File: src/rtl/kf76489_host_writer_pkg.sv
// kf76489_writer_pkg: shared types and helpers for the KF76489 host writer.
//   wr_state_e   : write-sequencer states
//   cmd_t        : decoded register-write command {channel, atten, value}
//   enc_t        : command serialised into SN76489 bytes
//   encode_cmd() : command -> byte0 / byte1 / two_byte
package kf76489_writer_pkg;

  typedef enum logic [2:0] {
    ST_IDLE     = 3'd0,
    ST_STROBE   = 3'd1,
    ST_WAIT_RDY = 3'd2,
    ST_RELEASE  = 3'd3,
    ST_GAP      = 3'd4
  } wr_state_e;

  // Bit positions inside a latch byte
  localparam int LATCH_BIT = 7;
  localparam int TYPE_BIT  = 4;

  localparam logic [1:0] NOISE_CH = 2'd3;

  typedef struct packed {
    logic [1:0] channel;
    logic       atten;
    logic [9:0] value;
  } cmd_t;

  typedef struct packed {
    logic [7:0] byte0;
    logic [7:0] byte1;
    logic       two_byte;
  } enc_t;

  // Latch byte carries channel/type and the low nibble; only tone
  // frequencies need the follow-up data byte with value[9:4].
  function automatic enc_t encode_cmd(input cmd_t c);
    enc_t e;
    e.byte0            = 8'h00;
    e.byte0[LATCH_BIT] = 1'b1;
    e.byte0[6:5]       = c.channel;
    e.byte0[TYPE_BIT]  = c.atten;
    if (!c.atten && (c.channel == NOISE_CH)) begin
      e.byte0[3:0] = {1'b0, c.value[2:0]};
    end else begin
      e.byte0[3:0] = c.value[3:0];
    end
    e.byte1    = {2'b00, c.value[9:4]};
    e.two_byte = !c.atten && (c.channel != NOISE_CH);
    return e;
  endfunction

endpackage

File: src/rtl/kf76489_host_writer_if.sv
// kf76489_host_writer_if: command handshake plus KF76489 write bus.
//   master : the host writer (accepts commands, drives CE_N/WE_N/D_OUT)
//   slave  : its environment (command source and the sound chip)
//   cmd_valid/cmd_ready/cmd_channel/cmd_atten/cmd_value : command handshake
//   CE_N/WE_N/D_OUT/READY                               : chip write bus
//   busy/timeout_error                                  : status
interface kf76489_host_writer_if;
  logic       cmd_valid;
  logic       cmd_ready;
  logic [1:0] cmd_channel;
  logic       cmd_atten;
  logic [9:0] cmd_value;
  logic       CE_N;
  logic       WE_N;
  logic [7:0] D_OUT;
  logic       READY;
  logic       busy;
  logic       timeout_error;

  modport master (
    input  cmd_valid, cmd_channel, cmd_atten, cmd_value, READY,
    output cmd_ready, CE_N, WE_N, D_OUT, busy, timeout_error
  );

  modport slave (
    output cmd_valid, cmd_channel, cmd_atten, cmd_value, READY,
    input  cmd_ready, CE_N, WE_N, D_OUT, busy, timeout_error
  );
endinterface

File: src/rtl/kf76489_host_writer_cmd_fifo.sv
// kf76489_cmd_fifo: synchronous FIFO of cmd_t entries (DEPTH power of two).
//   clock, reset (async, active-high)
//   push/push_data : write port, ignored when full
//   pop/pop_data   : read port (pop_data is the head, valid when !empty)
//   empty/full     : registered occupancy flags
//   nonempty_next  : occupancy after this cycle's push/pop
module kf76489_cmd_fifo
  import kf76489_writer_pkg::*;
#(
  parameter int DEPTH = 8
) (
  input  logic clock,
  input  logic reset,
  input  logic push,
  input  cmd_t push_data,
  input  logic pop,
  output cmd_t pop_data,
  output logic empty,
  output logic full,
  output logic nonempty_next
);
  localparam int AW = $clog2(DEPTH);

  cmd_t          mem_q [DEPTH];
  cmd_t          mem_d [DEPTH];
  logic [AW-1:0] wr_ptr_q, wr_ptr_d;
  logic [AW-1:0] rd_ptr_q, rd_ptr_d;
  logic [AW:0]   count_q, count_d;
  logic          push_ok_s, pop_ok_s;

  assign empty     = (count_q == '0);
  assign full      = (count_q == (AW+1)'(DEPTH));
  assign push_ok_s = push & ~full;
  assign pop_ok_s  = pop & ~empty;
  assign pop_data  = mem_q[rd_ptr_q];
  assign nonempty_next = (count_d != '0);

  // Next-state for storage, pointers and occupancy
  always_comb begin
    mem_d    = mem_q;
    wr_ptr_d = wr_ptr_q;
    rd_ptr_d = rd_ptr_q;
    count_d  = count_q;
    if (push_ok_s) begin
      mem_d[wr_ptr_q] = push_data;
      wr_ptr_d        = wr_ptr_q + AW'(1);
    end else begin
      wr_ptr_d = wr_ptr_q;
    end
    if (pop_ok_s) begin
      rd_ptr_d = rd_ptr_q + AW'(1);
    end else begin
      rd_ptr_d = rd_ptr_q;
    end
    case ({push_ok_s, pop_ok_s})
      2'b10:   count_d = count_q + (AW+1)'(1);
      2'b01:   count_d = count_q - (AW+1)'(1);
      default: count_d = count_q;
    endcase
  end

  // FIFO state registers
  always_ff @(posedge clock or posedge reset) begin
    if (reset) begin
      for (int i = 0; i < DEPTH; i++) begin
        mem_q[i] <= '0;
      end
      wr_ptr_q <= '0;
      rd_ptr_q <= '0;
      count_q  <= '0;
    end else begin
      mem_q    <= mem_d;
      wr_ptr_q <= wr_ptr_d;
      rd_ptr_q <= rd_ptr_d;
      count_q  <= count_d;
    end
  end
endmodule

File: src/rtl/kf76489_host_writer.sv
// kf76489_host_writer: host-side bus master for the KF76489 sound generator.
// Serialises register-write commands into SN76489 bytes and strobes them
// into the chip with CE_N/WE_N/D_OUT, waiting on READY (with timeout).
//   clock, reset (async, active-high)
//   bus (kf76489_host_writer_if.master): command handshake, chip bus, status
// Build option: KF76489_WRITER_FIFO_EN queues commands in a FIFO_DEPTH-entry
// FIFO; without it a single holding register buffers one command.
module kf76489_host_writer
  import kf76489_writer_pkg::*;
#(
  parameter int READY_MASK_CYCLES = 2,
  parameter int TIMEOUT_CYCLES    = 1023,
  parameter int GAP_CYCLES        = 1,
  parameter int FIFO_DEPTH        = 8
) (
  input  logic                   clock,
  input  logic                   reset,
  kf76489_host_writer_if.master  bus
);
  localparam int CNT_MAX =
    (TIMEOUT_CYCLES > READY_MASK_CYCLES)
      ? ((TIMEOUT_CYCLES > GAP_CYCLES) ? TIMEOUT_CYCLES : GAP_CYCLES)
      : ((READY_MASK_CYCLES > GAP_CYCLES) ? READY_MASK_CYCLES : GAP_CYCLES);
  localparam int CNT_W = $clog2(CNT_MAX + 1);

  localparam logic [CNT_W-1:0] MASK_LAST = CNT_W'(READY_MASK_CYCLES - 1);
  localparam logic [CNT_W-1:0] TMO_LAST  = CNT_W'(TIMEOUT_CYCLES - 1);
  localparam logic [CNT_W-1:0] GAP_LAST  = CNT_W'(GAP_CYCLES - 1);

  if ((READY_MASK_CYCLES < 1) || (GAP_CYCLES < 1) || (TIMEOUT_CYCLES < 1) ||
      (FIFO_DEPTH < 2) || ((FIFO_DEPTH & (FIFO_DEPTH - 1)) != 0)) begin : g_bad_params
    $error("kf76489_host_writer: illegal parameter combination");
  end

  cmd_t in_cmd_s;
  cmd_t entry_cmd_s;
  enc_t enc_s;
  logic push_s, pop_s, cmd_ready_s, entry_valid_s, occupied_next_s;

  assign in_cmd_s = '{channel: bus.cmd_channel, atten: bus.cmd_atten, value: bus.cmd_value};
  assign push_s   = bus.cmd_valid & cmd_ready_s;
  assign enc_s    = encode_cmd(entry_cmd_s);

`ifdef KF76489_WRITER_FIFO_EN
  logic fifo_empty_s, fifo_full_s;

  kf76489_cmd_fifo #(.DEPTH(FIFO_DEPTH)) u_cmd_fifo (
    .clock         (clock),
    .reset         (reset),
    .push          (push_s),
    .push_data     (in_cmd_s),
    .pop           (pop_s),
    .pop_data      (entry_cmd_s),
    .empty         (fifo_empty_s),
    .full          (fifo_full_s),
    .nonempty_next (occupied_next_s)
  );

  // Ready comes from the registered full flag: no pop->push bypass
  assign cmd_ready_s   = ~fifo_full_s;
  assign entry_valid_s = ~fifo_empty_s;
`else
  logic hold_valid_q, hold_valid_d;
  cmd_t hold_cmd_q, hold_cmd_d;

  // Holding register: freed by the IDLE pop, so the next command can be
  // taken while the current one is still being strobed
  always_comb begin
    hold_valid_d = hold_valid_q;
    hold_cmd_d   = hold_cmd_q;
    if (push_s) begin
      hold_valid_d = 1'b1;
      hold_cmd_d   = in_cmd_s;
    end else if (pop_s) begin
      hold_valid_d = 1'b0;
    end else begin
      hold_valid_d = hold_valid_q;
    end
  end

  // Holding register flops
  always_ff @(posedge clock or posedge reset) begin
    if (reset) begin
      hold_valid_q <= 1'b0;
      hold_cmd_q   <= '0;
    end else begin
      hold_valid_q <= hold_valid_d;
      hold_cmd_q   <= hold_cmd_d;
    end
  end

  assign cmd_ready_s     = ~hold_valid_q;
  assign entry_valid_s   = hold_valid_q;
  assign entry_cmd_s     = hold_cmd_q;
  assign occupied_next_s = hold_valid_d;
`endif

  wr_state_e        state_q, state_d;
  logic [CNT_W-1:0] cnt_q, cnt_d;
  logic [7:0]       byte1_q, byte1_d;
  logic             pend_q, pend_d;
  logic [7:0]       d_out_q, d_out_d;
  logic             ce_n_q, ce_n_d;
  logic             we_n_q, we_n_d;
  logic             busy_q, busy_d;
  logic             tmo_q, tmo_d;

  // Write sequencer: next state plus next values of the registered outputs
  always_comb begin
    state_d = state_q;
    cnt_d   = cnt_q;
    byte1_d = byte1_q;
    pend_d  = pend_q;
    d_out_d = d_out_q;
    tmo_d   = 1'b0;
    pop_s   = 1'b0;
    case (state_q)
      ST_IDLE: begin
        if (entry_valid_s) begin
          pop_s   = 1'b1;
          d_out_d = enc_s.byte0;
          byte1_d = enc_s.byte1;
          pend_d  = enc_s.two_byte;
          cnt_d   = '0;
          state_d = ST_STROBE;
        end else begin
          state_d = ST_IDLE;
        end
      end
      ST_STROBE: begin
        // READY is ignored here: the chip needs time to pull it low
        if (cnt_q == MASK_LAST) begin
          cnt_d   = '0;
          state_d = ST_WAIT_RDY;
        end else begin
          cnt_d = cnt_q + CNT_W'(1);
        end
      end
      ST_WAIT_RDY: begin
        if (bus.READY) begin
          cnt_d   = '0;
          state_d = ST_RELEASE;
        end else if (cnt_q == TMO_LAST) begin
          tmo_d   = 1'b1;
          cnt_d   = '0;
          state_d = ST_RELEASE;
        end else begin
          cnt_d = cnt_q + CNT_W'(1);
        end
      end
      ST_RELEASE: begin
        cnt_d   = '0;
        state_d = ST_GAP;
      end
      ST_GAP: begin
        if (cnt_q == GAP_LAST) begin
          cnt_d = '0;
          if (pend_q) begin
            // Data byte follows its latch byte directly; no other command
            // is popped in between
            d_out_d = byte1_q;
            pend_d  = 1'b0;
            state_d = ST_STROBE;
          end else begin
            state_d = ST_IDLE;
          end
        end else begin
          cnt_d = cnt_q + CNT_W'(1);
        end
      end
      default: begin
        cnt_d   = '0;
        pend_d  = 1'b0;
        state_d = ST_IDLE;
      end
    endcase

    // Strobe follows the next state, so CE_N/WE_N switch on the same edge
    // as the state change and always together
    ce_n_d = !((state_d == ST_STROBE) || (state_d == ST_WAIT_RDY));
    we_n_d = ce_n_d;
    busy_d = (state_d != ST_IDLE) || occupied_next_s;
  end

  // Sequencer and output registers
  always_ff @(posedge clock or posedge reset) begin
    if (reset) begin
      state_q <= ST_IDLE;
      cnt_q   <= '0;
      byte1_q <= 8'h00;
      pend_q  <= 1'b0;
      d_out_q <= 8'h00;
      ce_n_q  <= 1'b1;
      we_n_q  <= 1'b1;
      busy_q  <= 1'b0;
      tmo_q   <= 1'b0;
    end else begin
      state_q <= state_d;
      cnt_q   <= cnt_d;
      byte1_q <= byte1_d;
      pend_q  <= pend_d;
      d_out_q <= d_out_d;
      ce_n_q  <= ce_n_d;
      we_n_q  <= we_n_d;
      busy_q  <= busy_d;
      tmo_q   <= tmo_d;
    end
  end

  assign bus.cmd_ready     = cmd_ready_s;
  assign bus.CE_N          = ce_n_q;
  assign bus.WE_N          = we_n_q;
  assign bus.D_OUT         = d_out_q;
  assign bus.busy          = busy_q;
  assign bus.timeout_error = tmo_q;
endmodule

File: src/flat_wrapper.sv
// flat-port wrapper written by rule: the top's interface ports become plain ports
module kf76489_host_writer_flat import kf76489_writer_pkg::*;
#(
  parameter int READY_MASK_CYCLES = 2,
  parameter int TIMEOUT_CYCLES    = 1023,
  parameter int GAP_CYCLES        = 1,
  parameter int FIFO_DEPTH        = 8
)
  (clock, reset, bus_cmd_valid, bus_cmd_channel, bus_cmd_atten, bus_cmd_value, bus_READY, bus_cmd_ready, bus_CE_N, bus_WE_N, bus_D_OUT, bus_busy, bus_timeout_error);
  kf76489_host_writer_if bus_i ();
  input  logic clock;
  input  logic reset;
  input wire logic [$bits(bus_i.cmd_valid)-1:0] bus_cmd_valid;
  input wire logic [$bits(bus_i.cmd_channel)-1:0] bus_cmd_channel;
  input wire logic [$bits(bus_i.cmd_atten)-1:0] bus_cmd_atten;
  input wire logic [$bits(bus_i.cmd_value)-1:0] bus_cmd_value;
  input wire logic [$bits(bus_i.READY)-1:0] bus_READY;
  output wire logic [$bits(bus_i.cmd_ready)-1:0] bus_cmd_ready;
  output wire logic [$bits(bus_i.CE_N)-1:0] bus_CE_N;
  output wire logic [$bits(bus_i.WE_N)-1:0] bus_WE_N;
  output wire logic [$bits(bus_i.D_OUT)-1:0] bus_D_OUT;
  output wire logic [$bits(bus_i.busy)-1:0] bus_busy;
  output wire logic [$bits(bus_i.timeout_error)-1:0] bus_timeout_error;
  assign bus_i.cmd_valid = bus_cmd_valid;
  assign bus_i.cmd_channel = bus_cmd_channel;
  assign bus_i.cmd_atten = bus_cmd_atten;
  assign bus_i.cmd_value = bus_cmd_value;
  assign bus_i.READY = bus_READY;
  assign bus_cmd_ready = bus_i.cmd_ready;
  assign bus_CE_N = bus_i.CE_N;
  assign bus_WE_N = bus_i.WE_N;
  assign bus_D_OUT = bus_i.D_OUT;
  assign bus_busy = bus_i.busy;
  assign bus_timeout_error = bus_i.timeout_error;
  kf76489_host_writer #(.READY_MASK_CYCLES(READY_MASK_CYCLES), .TIMEOUT_CYCLES(TIMEOUT_CYCLES), .GAP_CYCLES(GAP_CYCLES), .FIFO_DEPTH(FIFO_DEPTH)) u_core (.clock(clock), .reset(reset), .bus(bus_i));
endmodule
File: config.mk
export PLATFORM = asap7
export DESIGN_NAME = kf76489_host_writer_flat
export DESIGN_NICKNAME = d
export VERILOG_FILES = /design/src/rtl/kf76489_host_writer_pkg.sv /design/src/rtl/kf76489_host_writer_if.sv /design/src/rtl/kf76489_host_writer_cmd_fifo.sv /design/src/rtl/kf76489_host_writer.sv /design/src/flat_wrapper.sv
export SDC_FILE = /design/constraint.sdc
export NUM_CORES = 1
export LEC_CHECK = 0
export BUFFER_PORTS_ARGS = -buffer_cell BUFx3_ASAP7_75t_R
export CAP_MARGIN = 20
export CORE_ASPECT_RATIO = 1.25
export CORE_MARGIN = 1
export CORE_UTILIZATION = 60
export CORNER = WC
export CTS_BUF_LIST = BUFx2_ASAP7_75t_R BUFx4_ASAP7_75t_R BUFx8_ASAP7_75t_R
export DETAILED_ROUTE_END_ITERATION = 10
export PLACE_DENSITY = 0.92
export SLEW_MARGIN = 20
export SYNTH_ARGS = -nofsm -noshare
export SYNTH_HDL_FRONTEND = slang
export SYNTH_SLANG_ARGS = --single-unit
File: constraint.sdc
# times in ps, capacitances in fF
create_clock -name clock -period 790 [get_ports clock]
set_input_delay 118.5 -clock clock [delete_from_list [all_inputs] [get_ports clock]]
set_output_delay 118.5 -clock clock [all_outputs]
set_load 5 [all_outputs]
==> impl_results.md, run 1 <==
- Die width: ~8.6 um
- M2 wire length: approximately 180 um
- Leakage power: 366.9 nW
- CP Capture Type: flip-flop
- Worst hold endpoint: u_core.enc_s[13]
- Min Tclk post-route: roughly 500 ps
- Final setup violation count: 0
- CP Class: reg2reg
- Cell Pwr Density: just over 6000 mW/mm2
- Die height: around 10 um
- Outcome: finished, final reports clean
- Crit-path max cell delay: between 100 and 150 ps
- Avg WL per Cell: between 1 and 1.5 um
- RSZ-0062 raised after global routing: false
- Netlist Area Pre-Place: between 30 and 40 um2
- Max-Slew Margin vs Limit: 0.3259
- Synth async-reset ratio: 1.000
- Largest net degree at the start of global routing: 30
- Hold Path Depth: 2
- Top delay family on crit path: simple AND/OR/NAND/NOR gates
- Top Ports: 30
- Max cap viols: 0
- Initial DRC count: 55
- # rows: 30
- N_diodes: 0
- M4 wire len: approximately 55 um
- Hold_buf cts: 0
- WP data required: approximately 850 ps
- Commonest cells after routing, fill and taps aside: DFFASRHQNx1, TIEHIx1, BUFx3
- DR pass1 iterations: 2
- Worst-Margin Slew: approximately 220 ps
- Nets: roughly 310
- Syn. warnings: 1
- Placer's final routability congestion estimate: 0.5068
- Core area: ~53 um2
- Number of clock sinks: 45
- FMAX: around 2 GHz
- Slowest CP cell: DFFASRHQNx1
- Post-detail-place hpwl: around 400 um
- Util after Layout: 0.7270
- First-pass GRT wire length: approximately 860 um
- GR Overflow Total: 0
- Clock root cell: BUFx2
- Clk pin slew, worst setup/hold paths: between 60 and 70 ps
- Crit start category: flip-flop
- Maximum fanout along the worst path: 17
- Setup bufs post-CTS: 0
- Register area share after synthesis: 0.5159
- Longest Clk Path Bufs: 2
- Initial Utilization: 0.6197
- Cells on worst reg2reg path: 6
- CTS resizes: 0
- Total CTS buffers: 5
- Port Buffers: 29
- Worst VDD drop: 0.001468 V
- Area after DPL: 38.10 um2
- RR Startpoint: u_core.state_q[0]
- Gate Count Post-Synth: 224
- # H-tree levels: 2
- Most used DFF post-synth: DFFASRHQNx1
- Cell chain of the critical path: NAND2x2, OR2x2, NOR2x1, AO21x1, NAND2x1, OA21x2
- Final instance area: a little under 40 um2
- Gr usage total: 0.07354
- Final period utilization: 0.6188
- Crit path arrival time: 545 ps
- Max Slew Vio Count: 0
- Placed cells: between 300 and 400
- CTS tree: built
- Worst Path Buf+Inv: 0
- Syn Area/Cell: roughly 0.15 um2
- Total Neg Setup Slack: 0 ps
- DRC: 0
- Flop-to-flop setup slack: around 300 ps
- Hold Fails Final Rpt: 0
- Startpoint of the worst hold path: bus_cmd_atten
- Vias in the first global route: between 1,500 and 2,000
- Wire length on M3: 261 um
- Non-Filler Instances: 352
- Reg2reg end: u_core.bus.D_OUT[0]
- Final clock skew: 9.044 ps
- DRT Wirelength: 507 um
- Worst hold path type: in2reg
- Via count: ~2,100
- Ratio of cells with drive above 1 in the final layout: 0.3014
- Post-DRT Antenna Nets: 0
- Yosys cell types: 30
- Post-DR vias/cell: about 6.1
- DIE AREA: between 80 and 90 um2
- Clock Latency Late Sink: roughly 83 ps
- Area growth syn-to-layout: 17.33%
- Count of state elements after synthesis: 45
[where the power goes]
group | total, W | internal (W) | switching [W] | leakage (nW)
Sequential | 0.0000947 | 0.0000780 | 0.0000167 | 110
Combinational | 0.000117 | 0.0000551 | 0.0000614 | 247
Clock | 0.0000262 | 0.00000943 | 0.0000167 | 10.5
[state kept, by name, indices dropped and copies added, names as in the netlist, 3 cells and up]
name	flops
u_core.entry_cmd_s	4
u_core.state_q	3
u_core.byte1_q	6
u_core.bus.D_OUT	8
u_core.enc_s	9
u_core.cnt_q	10
[layer usage]
layer	part of all wire	track usage	vias up
M7	0	0	-
M6	0	0	0
M5	0.026	0.02258	0
M4	0.11	0.02920	17
M3	0.51	0.1453	126
M2	0.35	0.1641	1170
M1	-	-	828
[cell usage after synthesis (4+ instances only)]
library cell  number  area, um2
OR2x2              4     0.3499
OAI21x1            5     0.5832
AND2x2            13      1.137
BUFx2              6     0.4374
OR3x1             11     0.9623
OA21x2            22      2.245
AND3x1             5     0.4374
NOR2x1             6     0.5249
DFFASRHQNx1       45      17.06
NAND2x1           22      1.925
INVx1             28      1.225
AO21x1            16      1.400
AND4x1             6     0.6124
AO32x1             4     0.4666
BUFx3              7     0.6124
AOI21x1            6     0.6998
[how the worst max path moves through the flow]
stage | start | end | slack [ps] | depth (start not counted)
2_1_floorplan | u_core.cnt_q[0] | u_core.cnt_q[7] | 341 | 6
3_3_place_gp | u_core.state_q[0] | u_core.bus.D_OUT[0] | 322 | 6
3_5_place_dp | u_core.state_q[0] | u_core.bus.CE_N | 312 | 6
4_1_cts | u_core.state_q[0] | u_core.bus.D_OUT[0] | 303 | 6
5_1_grt | u_core.state_q[0] | u_core.bus.D_OUT[1] | 282 | 6
6_report | u_core.state_q[0] | u_core.bus.D_OUT[0] | 301 | 6
[per-stage QoR]
step / worst slack, ps / hold slack [ps] / power (W)
after floorplan: 341.0 / 79.40 / 0.0001985
after global placement: 321.6 / 82.78 / 0.0002104
after detailed placement: 312.3 / 83.26 / 0.0002129
after CTS: 303.2 / 53.16 / 0.0002380
after global routing: 281.9 / 44.92 / 0.0002466
final: 301.2 / 54.05 / 0.0002377
[cell type report]
| cell class | instances | area, um2 |
|---|---|---|
| multi-input cells | 134 | 13.34 |
| repair buffers | 31 | 2.683 |
| fillers | 274 | 14.57 |
| well taps | 60 | 1.750 |
| clock buffers | 6 | 0.5395 |
| tie cells | 45 | 1.968 |
| flip-flops and latches | 45 | 17.06 |
| inverters | 29 | 1.298 |
| clock inverters | 2 | 0.1604 |
[cells by family after synthesis]
group                     count (synthesis)  share of synthesized area
DFF                                      45                     0.5159
xor gates and xnor gates                  1                   0.004850
other                                     1                   0.001323
AOI/OAI and AO/OA                        60                     0.1905
buffers and inverters                    44                    0.07937
and+or+nand+nor                          73                     0.2081
No activity file was read; power rests on OpenSTA's default activity.
==> inputs of run 2 (changes only) <==
clock period = 487 ps   (was 790 ps; I/O delays follow)
==> run 2 against run 1 <==
  * Design area is 1.8% higher
  * Hold slack worse by 45 ps
  * Flip-flop and latch count stayed put
  * Via count is 1.9% lower
  * Fmax is 5.1% higher
  * Critical endpoint is now u_core.cnt_q[7]
==> impl_results.md, run 2 (synthesized netlist as in run 1, its figures left out) <==
- Outcome: finished, final reports clean (unchanged)
- DR pass1 iterations: 3 (was 2)
- M4 wire len: 48 um (was 55 um)
- Fin worst setup slack: 22.05 ps (was 301.2 ps)
- Cell chain of the critical path: OR3x1, OR3x1, OR3x1, OR2x2, XOR2x2, OA21x2 (was NAND2x2, OR2x2, NOR2x1, AO21x1, NAND2x1, OA21x2)
- Flop-to-flop setup slack: 22 ps (was 301 ps)
- Fin Hold WS: 8.679 ps (was 54.05 ps)
- Nets: 316 (was 308)
- Number of clock sinks: 45 (unchanged)
- Initial Utilization: 0.6197 (unchanged)
- WP data required: 542 ps (was 846 ps)
- Vias in the first global route: 2,046 (was 1,970)
- Wire length on M3: 248 um (was 261 um)
- Setup bufs post-CTS: 0 (unchanged)
- Via count: 2,101 (was 2,141)
- DRC: 0 (unchanged)
- Port Buffers: 29 (unchanged)
- Reg2reg end: u_core.cnt_q[7] (was u_core.bus.D_OUT[0])
- Max-Slew Margin vs Limit: 0.5985 (was 0.3259)
- Total Power: 0.0003917 W (was 0.0002377 W)
- Biggest register: u_core.cnt_q (unchanged)
- Total Neg Setup Slack: 0 ps (unchanged)
- Post-detail-place hpwl: 386.2 um (was 389.3 um)
- FMAX: 2.151 GHz (was 2.046 GHz)
- M2 wire length: 179 um (was 176 um)
- Cell Pwr Density: 9922 mW/mm2 (was 6127 mW/mm2)
- Leakage power: 381.4 nW (was 366.9 nW)
- N_diodes: 0 (unchanged)
- Worst-Margin Slew: 128.5 ps (was 215.7 ps)
- Hold Path Depth: 2 (unchanged)
- Worst hold endpoint: u_core.entry_cmd_s[1] (was u_core.enc_s[13])
- Placer's final routability congestion estimate: 0.4919 (was 0.5068)
- CTS tree: built (unchanged)
- Area growth syn-to-layout: 19.40% (was 17.33%)
- Largest net degree at the start of global routing: 29 (was 30)
- Clock root cell: BUFx2 (unchanged)
- Die width: 8.640 um (unchanged)
- Worst VDD drop: 0.002335 V (was 0.001468 V)
- Crit-path max cell delay: 130 ps (was 138 ps)
- Post-DRT Antenna Nets: 0 (unchanged)
- Max cap viols: 0 (unchanged)
- DRT Wirelength: 495 um (was 507 um)
- Longest Clk Path Bufs: 2 (unchanged)
- Slowest CP cell: DFFASRHQNx1 (unchanged)
- Top delay family on crit path: simple AND/OR/NAND/NOR gates (unchanged)
- Crit start category: flip-flop (unchanged)
- Min Tclk post-route: 465.0 ps (was 488.8 ps)
- # rows: 30 (unchanged)
- Max reg flops: 10 (unchanged)
- Cells on worst reg2reg path: 6 (unchanged)
- Top Ports: 30 (unchanged)
- DIE AREA: 88.99 um2 (unchanged)
- Avg WL per Cell: 1.375 um (was 1.440 um)
- GR Overflow Total: 0 (unchanged)
- Clk pin slew, worst setup/hold paths: 64 ps (was 63 ps)
- Hold Fails Final Rpt: 0 (unchanged)
- Crit path arrival time: 520 ps (was 545 ps)
- Ratio of cells with drive above 1 in the final layout: 0.3200 (was 0.3014)
- Final setup violation count: 0 (unchanged)
- CP Class: reg2reg (unchanged)
- First-pass GRT wire length: 857 um (was 858 um)
- Initial DRC count: 48 (was 55)
- Most common cell on crit path: OR3x1
- Post-DR vias/cell: 5.836 (was 6.082)
- Setup WS pre-CTS: 36.02 ps (was 312.3 ps)
- Final period utilization: 0.9547 (was 0.6188)
- Gr usage total: 0.07307 (was 0.07354)
- Final clock skew: 9.227 ps (was 9.044 ps)
- Core area: 53.36 um2 (unchanged)
- Total CTS buffers: 5 (unchanged)
- Util after Layout: 0.7399 (was 0.7270)
- # H-tree levels: 2 (unchanged)
- Die height: 10.30 um (unchanged)
- Startpoint of the worst hold path: bus_cmd_value[1] (was bus_cmd_atten)
- RSZ-0062 raised after global routing: false (unchanged)
- Max Slew Vio Count: 0 (unchanged)
- Clock Latency Late Sink: 83 ps (about the same)
- CP Capture Type: flip-flop (unchanged)
- Worst Path Buf+Inv: 0 (unchanged)
- RR Startpoint: u_core.cnt_q[0] (was u_core.state_q[0])
- Commonest cells after routing, fill and taps aside: DFFASRHQNx1, TIEHIx1, BUFx3 (unchanged)
- Worst hold path type: in2reg (unchanged)
- Maximum fanout along the worst path: 5 (was 17)
## run 2: cell types whose count changed in the layout (fill, tap and decap cells not counted)
cell / delta
INVx3: +1
BUFx3: +2
BUFx2: +5
INVx4: +1
BUFx6f: +1
INVx5: -1
INVx2: -1
## run 2: layer usage
metal,part of all wire,GRT usage,vias up
M7,0,0,-
M6,0,0,0
M5,0.038,0.02681,0
M4,0.097,0.02646,16
M3,0.50,0.1453,91
M2,0.36,0.1605,1150
M1,-,-,844
## run 2: worst max-delay path by stage
stage | start | end | slack (ps) | depth (start not counted)
after global routing | u_core.cnt_q[0] | u_core.cnt_q[7] | 11 | 6
after floorplan | u_core.cnt_q[0] | u_core.cnt_q[7] | 38 | 6
final | u_core.cnt_q[0] | u_core.cnt_q[7] | 22 | 6
after global placement | u_core.cnt_q[0] | u_core.cnt_q[7] | 43 | 6
after CTS | u_core.cnt_q[0] | u_core.cnt_q[7] | 24 | 6
after detailed placement | u_core.cnt_q[0] | u_core.cnt_q[7] | 36 | 6
## run 2: per-stage QoR
| step | instance area (um2) | cells |
|---|---|---|
| final | 39.48 | 360 |
| after CTS | 39.41 | 359 |
| after global placement | 38.71 | 351 |
| after floorplan | 34.99 | 268 |
| after detailed placement | 38.71 | 351 |
| after global routing | 39.48 | 360 |
## run 2: what timing repair did
action / in CTS / in global routing
hold buffers: 0 / 1
resized for setup: 0 / 0
endpoints found under the hold margin: 0 / 9
## run 2: report_power, final
group	switching (W)	internal (W)	total (W)
sequential	0.0000264	0.000126	0.000153
combinational	0.000101	0.0000950	0.000197
clock	0.0000269	0.0000153	0.0000422
## run 2: cell type report
cell class	count	area (um2)
clock buffer	6	0.5395
multi-input combinational	134	13.34
inverter	29	1.298
sequential	45	17.06
fill	292	13.88
tap	60	1.750
tie	45	1.968
timing repair buffer	39	3.368
clock inverter	2	0.1604
==> inputs of run 3 (changes only) <==
ABC_AREA = 1   (was default)
clock period = 490 ps   (was 487 ps; I/O delays follow)
==> run 3 against run 2 <==
  * Count of clock-buffer cells in the layout shrank 1
  * Design area increased by 12%
  * Largest power group unchanged
  * Wire length up 28%
  * Clock power shrank 5.5%
  * Register-to-register slack improved by 37 ps
  * Synthesized cell count rose by 22%
  * Worst setup slack gained 37 ps
  * Sequential power down 4%
  * Critical path type unchanged
  * Non-clock buffer count unchanged
==> impl_results.md, run 3 <==
- Hold Fails Final Rpt: 0 (unchanged)
- Area leader, netlist: DFFASRHQNx1 (unchanged)
- Netlist Area Pre-Place: 37.44 um2 (was 33.07 um2)
- Wire length on M3: 335 um (was 248 um)
- Gate Count Post-Synth: 273 (was 224)
- # rows: 32 (was 30)
- Count of state elements after synthesis: 45 (unchanged)
- Max reg flops: 10 (unchanged)
- Initial Utilization: 0.6173 (was 0.6197)
- RR Startpoint: u_core.cnt_q[0] (unchanged)
- Slowest CP cell: DFFASRHQNx1 (unchanged)
- DIE AREA: 98.18 um2 (was 88.99 um2)
- Top Ports: 30 (unchanged)
- M2 wire length: 203 um (was 179 um)
- Via count: 2,445 (was 2,101)
- Biggest register: u_core.cnt_q (unchanged)
- Top delay family on crit path: simple AND/OR/NAND/NOR gates (unchanged)
- Final instance area: 44.34 um2 (was 39.48 um2)
- Crit path from: u_core.cnt_q[0] (unchanged)
- Die width: 9.065 um (was 8.640 um)
- Area growth syn-to-layout: 18.42% (was 19.40%)
- Register area share after synthesis: 0.4556 (was 0.5159)
- Syn Area/Cell: 0.1371 um2 (was 0.1476 um2)
- Clock Latency Late Sink: 85 ps (was 83 ps)
- GR Overflow Total: 0 (unchanged)
- Worst Path Buf+Inv: 1 (was 0)
- Core area: 60.65 um2 (was 53.36 um2)
- N_diodes: 0 (unchanged)
- Initial DRC count: 35 (was 48)
- Post-DRT Antenna Nets: 0 (unchanged)
- DRC: 0 (unchanged)
- Maximum fanout along the worst path: 7 (was 5)
- Syn. warnings: 1 (unchanged)
- Final setup violation count: 0 (unchanged)
- M4 wire len: 73 um (was 48 um)
- Total Neg Setup Slack: 0 ps (unchanged)
- Clk pin slew, worst setup/hold paths: 68 ps (was 64 ps)
- Largest net degree at the start of global routing: 24 (was 29)
- DR pass1 iterations: 2 (was 3)
- Worst VDD drop: 0.003004 V (was 0.002335 V)
- Gr usage total: 0.08415 (was 0.07307)
- FMAX: 2.322 GHz (was 2.151 GHz)
- Longest Clk Path Bufs: 2 (unchanged)
- Final clock skew: 9.402 ps (was 9.227 ps)
- Placed cells: 406 (was 351)
- Die height: 10.83 um (was 10.30 um)
- Non-Filler Instances: 419 (was 360)
- Min Tclk post-route: 430.6 ps (was 465.0 ps)
- Nets: 371 (was 316)
- Cell chain of the critical path: AND2x2, NAND3x1, AOI21x1, NAND2x2, INVx3, OAI21x1 (was OR3x1, OR3x1, OR3x1, OR2x2, XOR2x2, OA21x2)
- Commonest cells after routing, fill and taps aside: DFFASRHQNx1, TIEHIx1, INVx1 (was DFFASRHQNx1, TIEHIx1, BUFx3)
- Outcome: finished, final reports clean (unchanged)
- Leakage power: 393.7 nW (was 381.4 nW)
- Setup WS pre-CTS: 73.97 ps (was 36.02 ps)
- Area after DPL: 43.35 um2 (was 38.71 um2)
- Ranking of synthesized cells by area: DFFASRHQNx1, OAI21x1, NOR2x1 (was DFFASRHQNx1, OA21x2, NAND2x1)
- Setup bufs post-CTS: 0 (unchanged)
- Crit-path max cell delay: 150 ps (was 130 ps)
- CP Class: reg2reg (unchanged)
- Worst-Margin Slew: 155.5 ps (was 128.5 ps)
- Post-DR vias/cell: 5.835 (was 5.836)
- Max-Slew Margin vs Limit: 0.5142 (was 0.5985)
- Synth top area share: 0.4556 (was 0.5159)
- Avg WL per Cell: 1.508 um (was 1.375 um)
- Max Slew Vio Count: 0 (unchanged)
- Crit start category: flip-flop (unchanged)
- Cell Pwr Density: 9837 mW/mm2 (was 9922 mW/mm2)
- Most used DFF post-synth: DFFASRHQNx1 (unchanged)
- CTS tree: built (unchanged)
- RSZ-0062 raised after global routing: false (unchanged)
- Synth async-reset ratio: 1.000 (unchanged)
- CTS resizes: 0 (unchanged)
- Clock root cell: BUFx2 (unchanged)
- Placer's final routability congestion estimate: 0.5553 (was 0.4919)
- Vias in the first global route: 2,356 (was 2,046)
- CP Capture Type: flip-flop (unchanged)
- Ratio of cells with drive above 1 in the final layout: 0.2113 (was 0.3200)
- Total Power: 0.0004362 W (was 0.0003917 W)
- Flop-to-flop setup slack: 59 ps (was 22 ps)
- Fin worst setup slack: 59.38 ps (was 22.05 ps)
- Post-synth top cells: DFFASRHQNx1, INVx1, NOR2x1 (was DFFASRHQNx1, INVx1, NAND2x1, OA21x2, AO21x1)
- Yosys cell types: 28 (was 30)
- Worst hold path type: in2async (was in2reg)
- Crit path arrival time: 484 ps (was 520 ps)
- Final period utilization: 0.8788 (was 0.9547)
- Total CTS buffers: 5 (unchanged)
- Reg2reg end: u_core.bus.D_OUT[7] (was u_core.cnt_q[7])
- First-pass GRT wire length: 1057 um (was 857 um)
- # H-tree levels: 2 (unchanged)
- WP data required: 544 ps (was 542 ps)
- Max cap viols: 0 (unchanged)
- Post-detail-place hpwl: 508.2 um (was 386.2 um)
- Number of clock sinks: 45 (unchanged)
- Port Buffers: 29 (unchanged)
- DRT Wirelength: 632 um (was 495 um)
- Cells on worst reg2reg path: 6 (unchanged)
- Number of cells on the critical path: 6 (unchanged)
## run 3: changes by cell type in the layout (fill, tap and decap cells not counted), moves of 4 or more
cell,delta
AND4x1,-5
OA21x2,-19
AOI21x1,-4
AND3x1,+8
AO32x1,-4
AND2x2,-6
AO21x1,+11
OAI21x1,+24
INVx1,+17
NAND3x1,+7
NOR2x2,+5
NOR2x1,+26
## run 3: cells by family (layout without fill, tap and decap cells)
group / after synthesis / in the layout / share of synthesized area
buffers and inverters: 57 / 95 / 0.08100
flip-flops: 45 / 45 / 0.4556
AO/OA/AOI/OAI: 62 / 62 / 0.1725
other: 1 / 45 / 0.001168
AND/OR/NAND/NOR: 105 / 105 / 0.2769
XOR/XNOR: 3 / 3 / 0.01285
## run 3: routing by layer
layer,share of wire,GRT usage
M7,0,0
M6,0,0
M5,0.032,0.02778
M4,0.12,0.02678
M3,0.53,0.1732
M2,0.32,0.1845
## run 3: through the flow
stage	hold WS (ps)	util
after floorplan	78.73	-
after CTS	0.7209	0.7250
final	10.22	0.7310
after global routing	7.419	0.7310
after global placement	84.08	0.7147
after detailed placement	81.61	0.7147
## run 3: layout make-up
cell class	count	area, um2
well taps	64	1.866
clock buffers	5	0.3645
tie cells	45	1.968
multi-input cells	170	17.31
inverters	48	2.231
clock inverters	3	0.2624
flip-flops and latches	45	17.06
repair buffers	39	3.281
fillers	292	16.32
## run 3: power by group
group	internal [W]	total, W	switching (W)
logic	0.0000962	0.000249	0.000153
clock network	0.0000109	0.0000399	0.0000290
registers	0.000123	0.000147	0.0000238
## run 3: worst max path at each step
stage                                to  slack (ps)
floorplan           u_core.bus.D_OUT[0]          92
global placement    u_core.bus.D_OUT[3]          81
CTS                 u_core.bus.D_OUT[7]          64
detailed placement  u_core.bus.D_OUT[3]          74
global route        u_core.bus.D_OUT[3]          43
finish              u_core.bus.D_OUT[7]          59
## run 3: timing repair
action | CTS | global route
hold buffers | 0 | 5
setup endpoints to repair | 0 | 0
endpoints found under the hold margin | 0 | 5
